## src/rtl/multicycle_controller.sv

```systemverilog
// Control FSM for the 16-bit accumulator multicycle datapath.
// Sequences fetch, decode, execute and writeback. All outputs are Moore
// (state only) except PCWrite in BRZ, which follows the live Zero flag.
module multicycle_controller #(
   parameter int STATE_W = 4
) (
   input  logic               clk,
   input  logic               reset,
   input  logic [3:0]         Op,
   input  logic [8:0]         Func,
   input  logic               Zero,
   output logic               AdrSrc,
   output logic               MemWrite,
   output logic               IRWrite,
   output logic               RegWrite,
   output logic [1:0]         ALUSrcA,
   output logic [1:0]         ALUSrcB,
   output logic [1:0]         ImmSrc,
   output logic [2:0]         ALUControl,
   output logic               A3Src,
   output logic               PCWrite,
   output logic [1:0]         PCSrc,
   output logic               OldPCWrite,
   output logic               MDRWrite,
   output logic               ResultSrc,
   output logic               AWrite,
   output logic               BWrite,
   output logic               illegal,
   output logic [STATE_W-1:0] dbg_state
);

   typedef enum logic [STATE_W-1:0] {
      S_FETCH  = STATE_W'(0),
      S_DECODE = STATE_W'(1),
      S_MEMRD  = STATE_W'(2),
      S_LDWB   = STATE_W'(3),
      S_MEMWR  = STATE_W'(4),
      S_JMP    = STATE_W'(5),
      S_BRZ    = STATE_W'(6),
      S_EXEC   = STATE_W'(7),
      S_EXECI  = STATE_W'(8),
      S_ALUWB  = STATE_W'(9)
   } state_t;

   state_t r_state;
   state_t w_next;
   logic   w_func_ok;
   logic   w_typec;

   // TYPEC Func must be exactly one of the eight low bits with Func[8] clear.
   assign w_func_ok = !Func[8] && $onehot(Func[7:0]);
   assign w_typec   = (Op == 4'b1000);
   assign dbg_state = r_state;

   // State register; async active-low reset parks the FSM in FETCH.
   always_ff @(posedge clk or negedge reset) begin
      if (!reset) r_state <= S_FETCH;
      else        r_state <= w_next;
   end

   // Next-state and output decode; enables are suppressed while in reset.
   always_comb begin
      w_next     = S_FETCH;
      AdrSrc     = 1'b0;
      MemWrite   = 1'b0;
      IRWrite    = 1'b0;
      RegWrite   = 1'b0;
      ALUSrcA    = 2'b00;
      ALUSrcB    = 2'b00;
      ImmSrc     = 2'b00;
      ALUControl = 3'b000;
      A3Src      = 1'b0;
      PCWrite    = 1'b0;
      PCSrc      = 2'b00;
      OldPCWrite = 1'b0;
      MDRWrite   = 1'b0;
      ResultSrc  = 1'b0;
      AWrite     = 1'b0;
      BWrite     = 1'b0;
      illegal    = 1'b0;
      case (r_state)
         S_FETCH: begin
            IRWrite    = 1'b1;
            OldPCWrite = 1'b1;
            ALUSrcB    = 2'b01;
            PCWrite    = 1'b1;
            w_next     = S_DECODE;
         end
         S_DECODE: begin
            AWrite = 1'b1;
            BWrite = 1'b1;
            case (Op)
               4'b0000: w_next = S_MEMRD;
               4'b0001: w_next = S_MEMWR;
               4'b0010: w_next = S_JMP;
               4'b0100: w_next = S_BRZ;
               4'b1000: begin
                  if (!w_func_ok)   illegal = 1'b1;
                  else if (!Func[7]) w_next = S_EXEC;
               end
               4'b1100, 4'b1101, 4'b1110, 4'b1111: w_next = S_EXECI;
               default: illegal = 1'b1;
            endcase
         end
         S_MEMRD: begin
            AdrSrc   = 1'b1;
            MDRWrite = 1'b1;
            w_next   = S_LDWB;
         end
         S_LDWB: begin
            RegWrite  = 1'b1;
            ResultSrc = 1'b1;
         end
         S_MEMWR: begin
            AdrSrc   = 1'b1;
            MemWrite = 1'b1;
         end
         S_JMP: begin
            PCSrc   = 2'b01;
            PCWrite = 1'b1;
         end
         S_BRZ: begin
            ALUSrcA    = 2'b10;
            ALUControl = 3'b110;
            PCSrc      = 2'b10;
            PCWrite    = Zero;
         end
         S_EXEC: begin
            ALUSrcA = 2'b10;
            case (Func[7:0])
               8'h01:   ALUControl = 3'b110;
               8'h02:   ALUControl = 3'b101;
               8'h04:   ALUControl = 3'b000;
               8'h08:   ALUControl = 3'b001;
               8'h10:   ALUControl = 3'b010;
               8'h20:   ALUControl = 3'b011;
               8'h40:   ALUControl = 3'b100;
               default: ALUControl = 3'b000;
            endcase
            w_next = S_ALUWB;
         end
         S_EXECI: begin
            ALUSrcA    = 2'b10;
            ALUSrcB    = 2'b10;
            ImmSrc     = Op[1] ? 2'b01 : 2'b00;
            ALUControl = {1'b0, Op[1:0]};
            w_next     = S_ALUWB;
         end
         S_ALUWB: begin
            RegWrite = 1'b1;
            A3Src    = w_typec && Func[0];
         end
         default: w_next = S_FETCH;
      endcase
      if (!reset) begin
         MemWrite   = 1'b0;
         IRWrite    = 1'b0;
         RegWrite   = 1'b0;
         PCWrite    = 1'b0;
         OldPCWrite = 1'b0;
         MDRWrite   = 1'b0;
         AWrite     = 1'b0;
         BWrite     = 1'b0;
         illegal    = 1'b0;
      end
   end

endmodule

```

## config.mk

```make
export PLATFORM = ihp-sg13g2
export DESIGN_NAME = multicycle_controller
export DESIGN_NICKNAME = d
export VERILOG_FILES = /design/src/rtl/multicycle_controller.sv
export SDC_FILE = /design/constraint.sdc
export NUM_CORES = 1
export LEC_CHECK = 0
export ABC_AREA = 1
export BUFFER_PORTS_ARGS = -buffer_cell sg13g2_buf_2
export CAP_MARGIN = 20
export CELL_PAD_IN_SITES_DETAIL_PLACEMENT = 1
export CELL_PAD_IN_SITES_GLOBAL_PLACEMENT = 1
export CORE_MARGIN = 22
export CORE_UTILIZATION = 27
export CTS_CLUSTER_DIAMETER = 100
export DETAILED_ROUTE_END_ITERATION = 8
export GPL_TIMING_DRIVEN = 0
export HOLD_SLACK_MARGIN = 0.15
export PLACE_DENSITY = 0.85
export SETUP_SLACK_MARGIN = 0.1
export SYNTH_ARGS = -nofsm -noshare
export SYNTH_HDL_FRONTEND = slang
export SYNTH_SLANG_ARGS = --single-unit
export TNS_END_PERCENT = 50
```

## constraint.sdc

```tcl
create_clock -name clk -period 0.9 [get_ports clk]
set_clock_uncertainty 0.1 [all_clocks]
set_input_delay 0.045 -clock clk [delete_from_list [all_inputs] [get_ports clk]]
set_output_delay 0.045 -clock clk [all_outputs]
set_load 0.02 [all_outputs]
```

### After elaboration in Yosys (flattened, before gate mapping)

Cells that the tools add are included.

| word-level totals | value |
|---|---|
| flip-flop bits (word level) | 4 |
| input bits | 16 |
| output and inout bits | 27 |
| word-level logic and storage cells | 74 |

| operators by class | value |
|---|---|
| equality and inequality tests | 24 |
| $add $sub $neg | 7 |
| reduce and logical (&&, ||, !) cells | 12 |
| multiplexer cells | 30 |

Operator list:

| cell | count |
|---|---|
| $eq 4x4->1 const B | 7 |
| $pmux 4 s6 | 1 |
| $eq 4x3->1 const B | 5 |
| $mux 1 | 19 |
| $pmux 3 s6 | 1 |
| $pmux 4 s4 | 1 |
| $eq 4x1->1 const B | 3 |
| $eq 4x2->1 const B | 3 |
| $pmux 3 s3 | 1 |
| $add 1x1->2 | 4 |
| $eq 8x1->1 const B | 1 |
| $eq 8x2->1 const B | 1 |
| $eq 8x4->1 const B | 1 |
| $eq 8x5->1 const B | 1 |
| $eq 8x6->1 const B | 1 |
| $eq 8x7->1 const B | 1 |
| $logic_not 4->1 | 2 |
| $pmux 2 s2 | 2 |
| $reduce_or 2->1 | 4 |
| $reduce_or 8->1 | 1 |
| $add 2x2->3 | 2 |
| $mux 3 | 2 |
| $add 3x3->4 | 1 |
| $pmux 1 s2 | 2 |
| other kinds (5) | 6 |

### Logic depth before layout (Yosys ltp)

Gate-level depths: netlist of run 1.

| logic depth | value |
|---|---|
| depth after elaboration | 9 |
| depth in mapped cells | 12 |

### Worst setup path after synthesis of run 1

Ideal clock, no wire load.

| timing path | value |
|---|---|
| path type | register to output |
| start point | register r_state[3] (netlist: dbg_state[3]) |
| end point | output port ALUControl[1] |
| path buffers | 0 |
| cell stages (with the launch flop) | 6 |
| slack | -0.444 ns |
| data arrival time | 1.199 ns |
| path through | dfrbpq_1 inv_1 nor4_1 inv_1 nor2_1 a21o_1 |

| between the ends | value |
|---|---|
| longest elaborated chain between the ends | 2 |

Ends and longest elaborated chain:

| element | line | source |
|---|---|---|
| start: declaration | 45 | `state_t r_state;` |
| start signal: assignment | 58 | `else r_state <= w_next;` |
| $eq 4x4->1 or $eq 4x3->1 (tied branches) | 81 | `case (r_state)` |
| $pmux 3 s3 (*) | 81 |  |
| end: declaration | 19 | `output logic [2:0] ALUControl,` |

Mark *: on every way between the ends. The rest lies on a longest branch, timed or not.

### Worst setup path in the final report of run 1

| timing path | value |
|---|---|
| start point | register r_state[2] (netlist: dbg_state[2]) |
| end point | output port MDRWrite |

| between the ends | value |
|---|---|
| longest elaborated chain between the ends | 3 |

Ends and longest elaborated chain:

| element | line | source |
|---|---|---|
| $eq 4x2->1 | 81 |  |
| $mux 1 | 81 |  |
| $mux 1 | 155 | `if (!reset) begin` |
| end: declaration | 24 | `output logic MDRWrite,` |

No other way between the ends.

==> impl_summary.log, run 1 <==
INFO  metric total_power = 2090 uW
INFO  metric utilization = 55.0%
INFO  metric dieArea = 12,200 sq um
INFO  metric grt_pass1_wl = 8.32 mm
INFO  metric grt_antenna_before_repair = 0
INFO  metric timing.fmax = 857 MHz
INFO  metric core = 4260 sq um
INFO  metric final_common_cell = sg13g2_buf_2
INFO  metric wl_per_cell = 28.2 um
INFO  metric fin_crit = 1.17 ns
INFO  metric worst_skew_pair.late_latency = 0.14 ns
INFO  metric finalHoldViolCount = 0
INFO  metric fp.dieH = 110 um
INFO  metric setup_repair_after_global_routing_missed_its_margin = true
INFO  metric num_antenna_cells = 0
INFO  metric synthCells = 126
INFO  metric critical_path_arrival = 1.02 ns
INFO  metric layout-area-overhead-vs-synth = 97.1%
INFO  metric maximum_number_of_pins_on_one_net_before_global_route_repair = 9
INFO  metric leakagePower = 0.110 uW
INFO  metric worst_flop_to_flop_path_startpoint = dbg_state[1]
INFO  metric clock_tree.buffer_depth = 2
INFO  metric n_tap_cell = 0
INFO  metric worst_pin_slew = 0.191 ns
INFO  metric standard_cell_rows = 17
INFO  metric type_of_the_tightest_min_delay_check = in2reg
INFO  metric ys_seq_area_share = 16.5%
INFO  metric critical_path.endpoint = MDRWrite
INFO  metric cp_data_required_time = 0.75 ns
INFO  metric r2r_end = dbg_state[0]
INFO  metric route.detailed.vias_per_inst = 5.69
INFO  metric cts_num_sinks = 4
INFO  metric worstPathMaxFanout = 4
INFO  metric detailroute.via_count = 1,217
INFO  metric initial_core_util = 27.9%
INFO  metric dieWidth = 110 um
INFO  metric num-nets-final = 232
INFO  metric cts-root-buf = sg13g2_buf_2
INFO  metric cellPowerDensity = 891 nW/um^2
INFO  metric maxSlewViolCount = 0
INFO  metric worst_slack = -0.267 ns
INFO  metric synth_register_bits = 4
INFO  metric drt_pass1_iterations = 4
INFO  metric synthDistinctLibCells = 21
INFO  metric io-pin-count = 43
INFO  metric hpwl = 3.41 mm
INFO  metric ant_nets = 0
INFO  metric drv_fanout = 0
INFO  metric drt_wl_total = 6.03 mm
INFO  metric synth.top_cell.area_share = 16.5%
INFO  metric reg2reg_depth = 7
INFO  metric io_buffer_count = 40
INFO  metric cts_buffers = 3
INFO  metric yosysTopAreaCell = sg13g2_dfrbpq_1
INFO  metric synthesis.area = 1190 sq um
INFO  metric htree_levels = 1
INFO  metric r2r_setup_slack = -0.17 ns
INFO  metric route.detailed.drc = 0
INFO  metric setup-violations-final = 25
INFO  metric yosys-top-cells-area = sg13g2_dfrbpq_1 (16%), sg13g2_inv_1 (13%), sg13g2_nand2_1 (12%)
INFO  metric post_route_cells_drive_above_1_share = 47.2%
INFO  metric failed_checks = setup timing
INFO  metric cts.clk_slew.worst_paths = 0.04 ns
INFO  metric yosysWarnings = 1
INFO  metric critical_path.startpoint = dbg_state[2]
INFO  metric critPathCaptureType = output pin
INFO  metric largest_reg_flops = 4
INFO  metric path_class = reg2out
INFO  metric cts_tree = built
INFO  metric gp_congestion = 0.528
INFO  metric grt-ovfl-total = 0
INFO  metric overall_fraction_of_global_route_tracks_in_use = 6.27%
INFO  metric max_slew_margin = 92.4%
INFO  metric vias_in_the_first_global_route = 1,169
INFO  metric fin_tns_setup = -4.51 ns
INFO  metric detail_route.iter0.violations = 101
INFO  metric most-common-layout-cells = sg13g2_buf_2 (35), sg13g2_buf_1 (34), sg13g2_nand2_1 (15)
INFO  metric setup.worst_path.start_class = flip-flop
INFO  metric post-route-period-util = 130%
INFO  metric cap_viol_max_count = 0
INFO  metric syn_avg_cell_area = 9.43 sq um
INFO  metric run_status = finished, violations left
INFO  metric irDropWorstVdd = 7.41 mV
==> worst min path at each step <==
stage          startpoint  cells after the start  slack, ns            to
5_1_grt             Op[3]                      4       0.18  dbg_state[2]
2_1_floorplan       reset                      0       0.04  dbg_state[0]
6_report            Op[3]                      6       0.15  dbg_state[1]
3_5_place_dp        reset                      1       0.16  dbg_state[3]
3_3_place_gp        reset                      1       0.16  dbg_state[1]
4_1_cts             Op[2]                      3       0.06  dbg_state[2]
==> synth_stat cells <==
cell and count:
sg13g2_o21ai_1 3, sg13g2_a21oi_1 8, sg13g2_a22oi_1 1, sg13g2_a21o_1 2, sg13g2_buf_1 4, sg13g2_nand3b_1 1, sg13g2_tielo 1, sg13g2_inv_1 28
sg13g2_nand4_1 3, sg13g2_nor3_1 10, sg13g2_xor2_1 2, sg13g2_nor4_1 2, sg13g2_nand2b_1 1, sg13g2_nor2_1 15, sg13g2_nand2_2 4, sg13g2_dfrbpq_1 4
sg13g2_and2_1 1, sg13g2_xnor2_1 1, sg13g2_nor3_2 2, sg13g2_nand2_1 20, sg13g2_nand3_1 13
==> stage by stage <==
stage | hold WS (ns) | setup WS, ns | cell area, sq um | std cells
after global placement | 0.163 | -0.206 | 1670 | 167
after CTS | 0.0630 | -0.169 | 2170 | 198
after detailed placement | 0.162 | -0.223 | 1670 | 167
after global routing | 0.176 | -0.348 | 2340 | 214
final | 0.145 | -0.267 | 2340 | 214
after floorplan | 0.0421 | -0.148 | 1310 | 127
==> final cells by class <==
cell class	instances	area, sq um
Buffer	4	47.2
Clock buffer	3	27.2
Fill cell	352	1910
Inverter	28	187
Multi-Input combinational cell	89	929
Sequential cell	4	203
Tie cell	2	14.5
Timing Repair Buffer	84	934
==> routing by layer <==
layer   share of wire (%)  wire, um  GRT usage [%]
Metal5                  0         0              0
Metal4                6.3       382          0.357
Metal3                 36      2190           7.67
Metal2                 57      3460           18.6
==> power by group <==
| group | switching, uW | internal (uW) |
|---|---|---|
| Sequential | 76.4 | 342 |
| Clock | 51.8 | 65.2 |
| Combinational | 814 | 739 |
==> cells by family (layout without fill, tap and decap cells) <==
kind of cell	Yosys count	after routing	share of synthesized area, %
other	1	2	0.611
and+or+nand+nor	72	72	52.5
buffers and inverters	32	119	15.3
xor gates and xnor gates	3	3	3.66
DFF	4	4	16.5
AOI/OAI and AO/OA	14	14	11.4
==> critical path: stages, from the launching register on <==
cell             delay (ns)
sg13g2_dfrbpq_2        0.21
sg13g2_nor2_2          0.09
sg13g2_buf_1           0.09
sg13g2_buf_2           0.08
sg13g2_nand3_1         0.17
sg13g2_nor2_1          0.11
sg13g2_buf_2           0.13
==> timing repair <==
action	in CTS	in global routing
setup endpoints to repair	25	25
hold buffers	3	1
pin swaps	21	11
resized for setup	31	10
setup buffers	25	15
hold endpoints to repair	8	1
(Power assumes the default switching activity.)
==> run 2: changes to the inputs <==
--- a/config.mk
+++ b/config.mk
@@ -16,6 +16,7 @@
 export DETAILED_ROUTE_END_ITERATION = 8
 export GPL_TIMING_DRIVEN = 0
 export HOLD_SLACK_MARGIN = 0.15
+export MAX_ROUTING_LAYER = Metal4
 export PLACE_DENSITY = 0.85
 export SETUP_SLACK_MARGIN = 0.1
 export SYNTH_ARGS = -nofsm -noshare
==> run 2 against run 1 <==
  * The flow still finishes with violations (setup timing)
  * Hold slack got worse by 0.0032 ns
  * Cell count did not move
  * Sequential cell count did not move
  * Clock-buffer cell count did not move
  * Total power fell by 0.17%
==> impl_summary.log, run 2 (synthesis results as in run 1) <==
INFO  metric run_status = finished, violations left
INFO  metric failed_checks = setup timing
INFO  metric overall_fraction_of_global_route_tracks_in_use = 8.76% (+2.5 points)
INFO  metric max_slew_margin = 92.0% (-0.39 points)
INFO  metric hpwl = 3.41 mm (unchanged)
INFO  metric setup.worst_path.start_class = flip-flop
INFO  metric largest_reg_flops = 4 (unchanged)
INFO  metric cts_tree = built
INFO  metric final_common_cell = sg13g2_buf_2
INFO  metric critical_path.cell_chain = nor2_2 > buf_1 > buf_2 > nand3_1 > nor2_1 > buf_2
INFO  metric irDropWorstVdd = 7.41 mV (about the same)
INFO  metric final.fill_count = 352 (unchanged)
INFO  metric layout-area-overhead-vs-synth = 97.1% (unchanged)
INFO  metric cellPowerDensity = 890 nW/um^2 (-0.17%)
INFO  metric worst_skew_pair.late_latency = 0.14 ns (about the same)
INFO  metric most-common-layout-cells = sg13g2_buf_2 (35), sg13g2_buf_1 (34), sg13g2_nand2_1 (15)
INFO  metric cp_num_buf_inv = 3 (unchanged)
INFO  metric num_antenna_cells = 0 (unchanged)
INFO  metric cp_data_required_time = 0.75 ns (about the same)
INFO  metric maxSlewViolCount = 0 (unchanged)
INFO  metric timing.fmax = 854 MHz (-0.33%)
INFO  metric wl_per_cell = 28.1 um (-0.35%)
INFO  metric leakagePower = 0.110 uW (about the same)
INFO  metric net-switching-power = 938 uW (-0.39%)
INFO  metric standard_cell_rows = 17 (unchanged)
INFO  metric cts_buffers = 3 (unchanged)
INFO  metric detailroute.via_count = 1,241 (+2.0%)
INFO  metric detail_route.iter0.violations = 89 (-12%)
INFO  metric io-pin-count = 43 (unchanged)
INFO  metric ant_nets = 0 (unchanged)
INFO  metric worstPathMaxFanout = 4 (unchanged)
INFO  metric drt_pass1_iterations = 4 (unchanged)
INFO  metric fp.dieH = 110 um (unchanged)
INFO  metric cts-root-buf = sg13g2_buf_2
INFO  metric dieWidth = 110 um (unchanged)
INFO  metric cts_num_sinks = 4 (unchanged)
INFO  metric n_tap_cell = 0 (unchanged)
INFO  metric critical_path.slowest_cell = sg13g2_dfrbpq_2
INFO  metric clock_tree.buffer_depth = 2 (unchanged)
INFO  metric final_cell_count_no_fill = 214 (unchanged)
INFO  metric initial_core_util = 27.9% (unchanged)
INFO  metric maximum_number_of_pins_on_one_net_before_global_route_repair = 9 (unchanged)
INFO  metric cap_viol_max_count = 0 (unchanged)
INFO  metric power.sequential.fraction = 20.0% (about the same)
INFO  metric htree_levels = 1 (unchanged)
INFO  metric place_inst = 167 (unchanged)
INFO  metric grt-ovfl-total = 0 (unchanged)
INFO  metric io_buffer_count = 40 (unchanged)
INFO  metric crit_path_max_incr_delay = 0.21 ns (about the same)
INFO  metric route.detailed.drc = 0 (unchanged)
INFO  metric setup-violations-final = 25 (unchanged)
INFO  metric fin_crit = 1.17 ns (+0.00389 ns)
INFO  metric type_of_the_tightest_min_delay_check = in2reg
INFO  metric critical_path_arrival = 1.03 ns (about the same)
INFO  metric core = 4260 sq um (unchanged)
INFO  metric post-route-period-util = 130% (+0.43 points)
INFO  metric power_report.internal_total = 1150 uW (about the same)
INFO  metric power.clock.fraction = 5.6% (about the same)
INFO  metric worst_pin_slew = 0.201 ns (+0.00972 ns)
INFO  metric drt_wl_total = 6.00 mm (-0.35%)
INFO  metric setup_repair_after_global_routing_missed_its_margin = true
INFO  metric cts.clk_slew.worst_paths = 0.04 ns (about the same)
INFO  metric switching_share = 45.0% (-0.10 points)
INFO  metric fin_tns_setup = -4.37 ns (+0.142 ns)
INFO  metric dieArea = 12,200 sq um (unchanged)
INFO  metric critPathCaptureType = output pin
INFO  metric gp_congestion = 0.659 (+25%)
INFO  metric share_comb_of_total_power = 74.4% (about the same)
INFO  metric finalHoldViolCount = 0 (unchanged)
INFO  metric route.detailed.vias_per_inst = 5.80 (+2.0%)
INFO  metric post_route_cells_drive_above_1_share = 47.2% (unchanged)
INFO  metric num-nets-final = 232 (unchanged)
INFO  metric cp_dominant_cell_by_count = sg13g2_buf_2
INFO  metric worst_slack = -0.270 ns (-0.00389 ns)
INFO  metric path_class = reg2out
INFO  metric grt_pass1_wl = 8.37 mm (+0.60%)
INFO  metric drv_fanout = 0 (unchanged)
INFO  metric grt_antenna_before_repair = 0 (unchanged)
INFO  metric vias_in_the_first_global_route = 1,183 (+1.2%)
INFO  metric timing.critical_path.max_delay_family = simple AND/OR/NAND/NOR gates
[run 2: cell counts in the layout (fill, tap and decap cells not counted)]
Identical to the previous run, type by type.
[run 2: layer usage]
layer | routed length (um) | GRT usage [%]
Metal2 | 3340 | 18.6
Metal3 | 2220 | 7.67
Metal4 | 442 | 0.397
Metal5 | 0 | -
[run 2: timing repair]
item	4_1_cts	5_1_grt
hold endpoints to repair	8	1
hold buffers	3	1
gates resized for setup	31	10
setup endpoints to repair	25	25
pin swaps	21	10
setup buffers	25	15
[run 2: worst register-to-register path: cells and delay by family (launching register included)]
| family | cells | stage delay [ns] |
|---|---|---|
| AND/OR/NAND/NOR | 3 | 0.33 |
| flip-flops | 1 | 0.21 |
| buffers and inverters | 3 | 0.27 |
| AO/OA/AOI/OAI | 1 | 0.05 |
[run 2: cell type report]
cell class	count	area, sq um	area share [%]
timing repair buffer	84	934	39.9
inverter	28	187	7.98
multi-input combinational	89	929	39.7
tie	2	14.5	0.620
sequential	4	203	8.68
buffer	4	47.2	2.01
clock buffer	3	27.2	1.16
[run 2: final timing paths]
kind / slack [ns] / start / end / depth (start not counted)
min reg2reg: 0.41 / dbg_state[0] / dbg_state[0] / 3
max: -0.27 / dbg_state[2] / MDRWrite / 6
min: 0.14 / Op[3] / dbg_state[1] / 6
max reg2reg: -0.16 / dbg_state[1] / dbg_state[0] / 7
min in group asynchronous: 0.47 / reset / dbg_state[2] / 2
max in group asynchronous: 0.20 / reset / dbg_state[1] / 2
[run 2: per-stage QoR]
stage	setup slack, ns	cell area [sq um]	total power [uW]	util (%)	hold slack (ns)
after global routing	-0.347	2340	2200	55.0	0.176
after floorplan	-0.148	1310	1010	-	0.0421
after CTS	-0.169	2170	1830	51.1	0.0630
after detailed placement	-0.223	1670	1360	39.3	0.162
final	-0.270	2340	2080	55.0	0.142
after global placement	-0.206	1670	1330	39.3	0.163
[run 2: power groups by stage]
stage	combinational [uW]	clock (uW)	sequential (uW)
after global routing	1650	127	423
final	1550	117	417
after CTS	1310	108	413
after global placement	905	0	428
after detailed placement	927	0	431
after floorplan	557	0	451
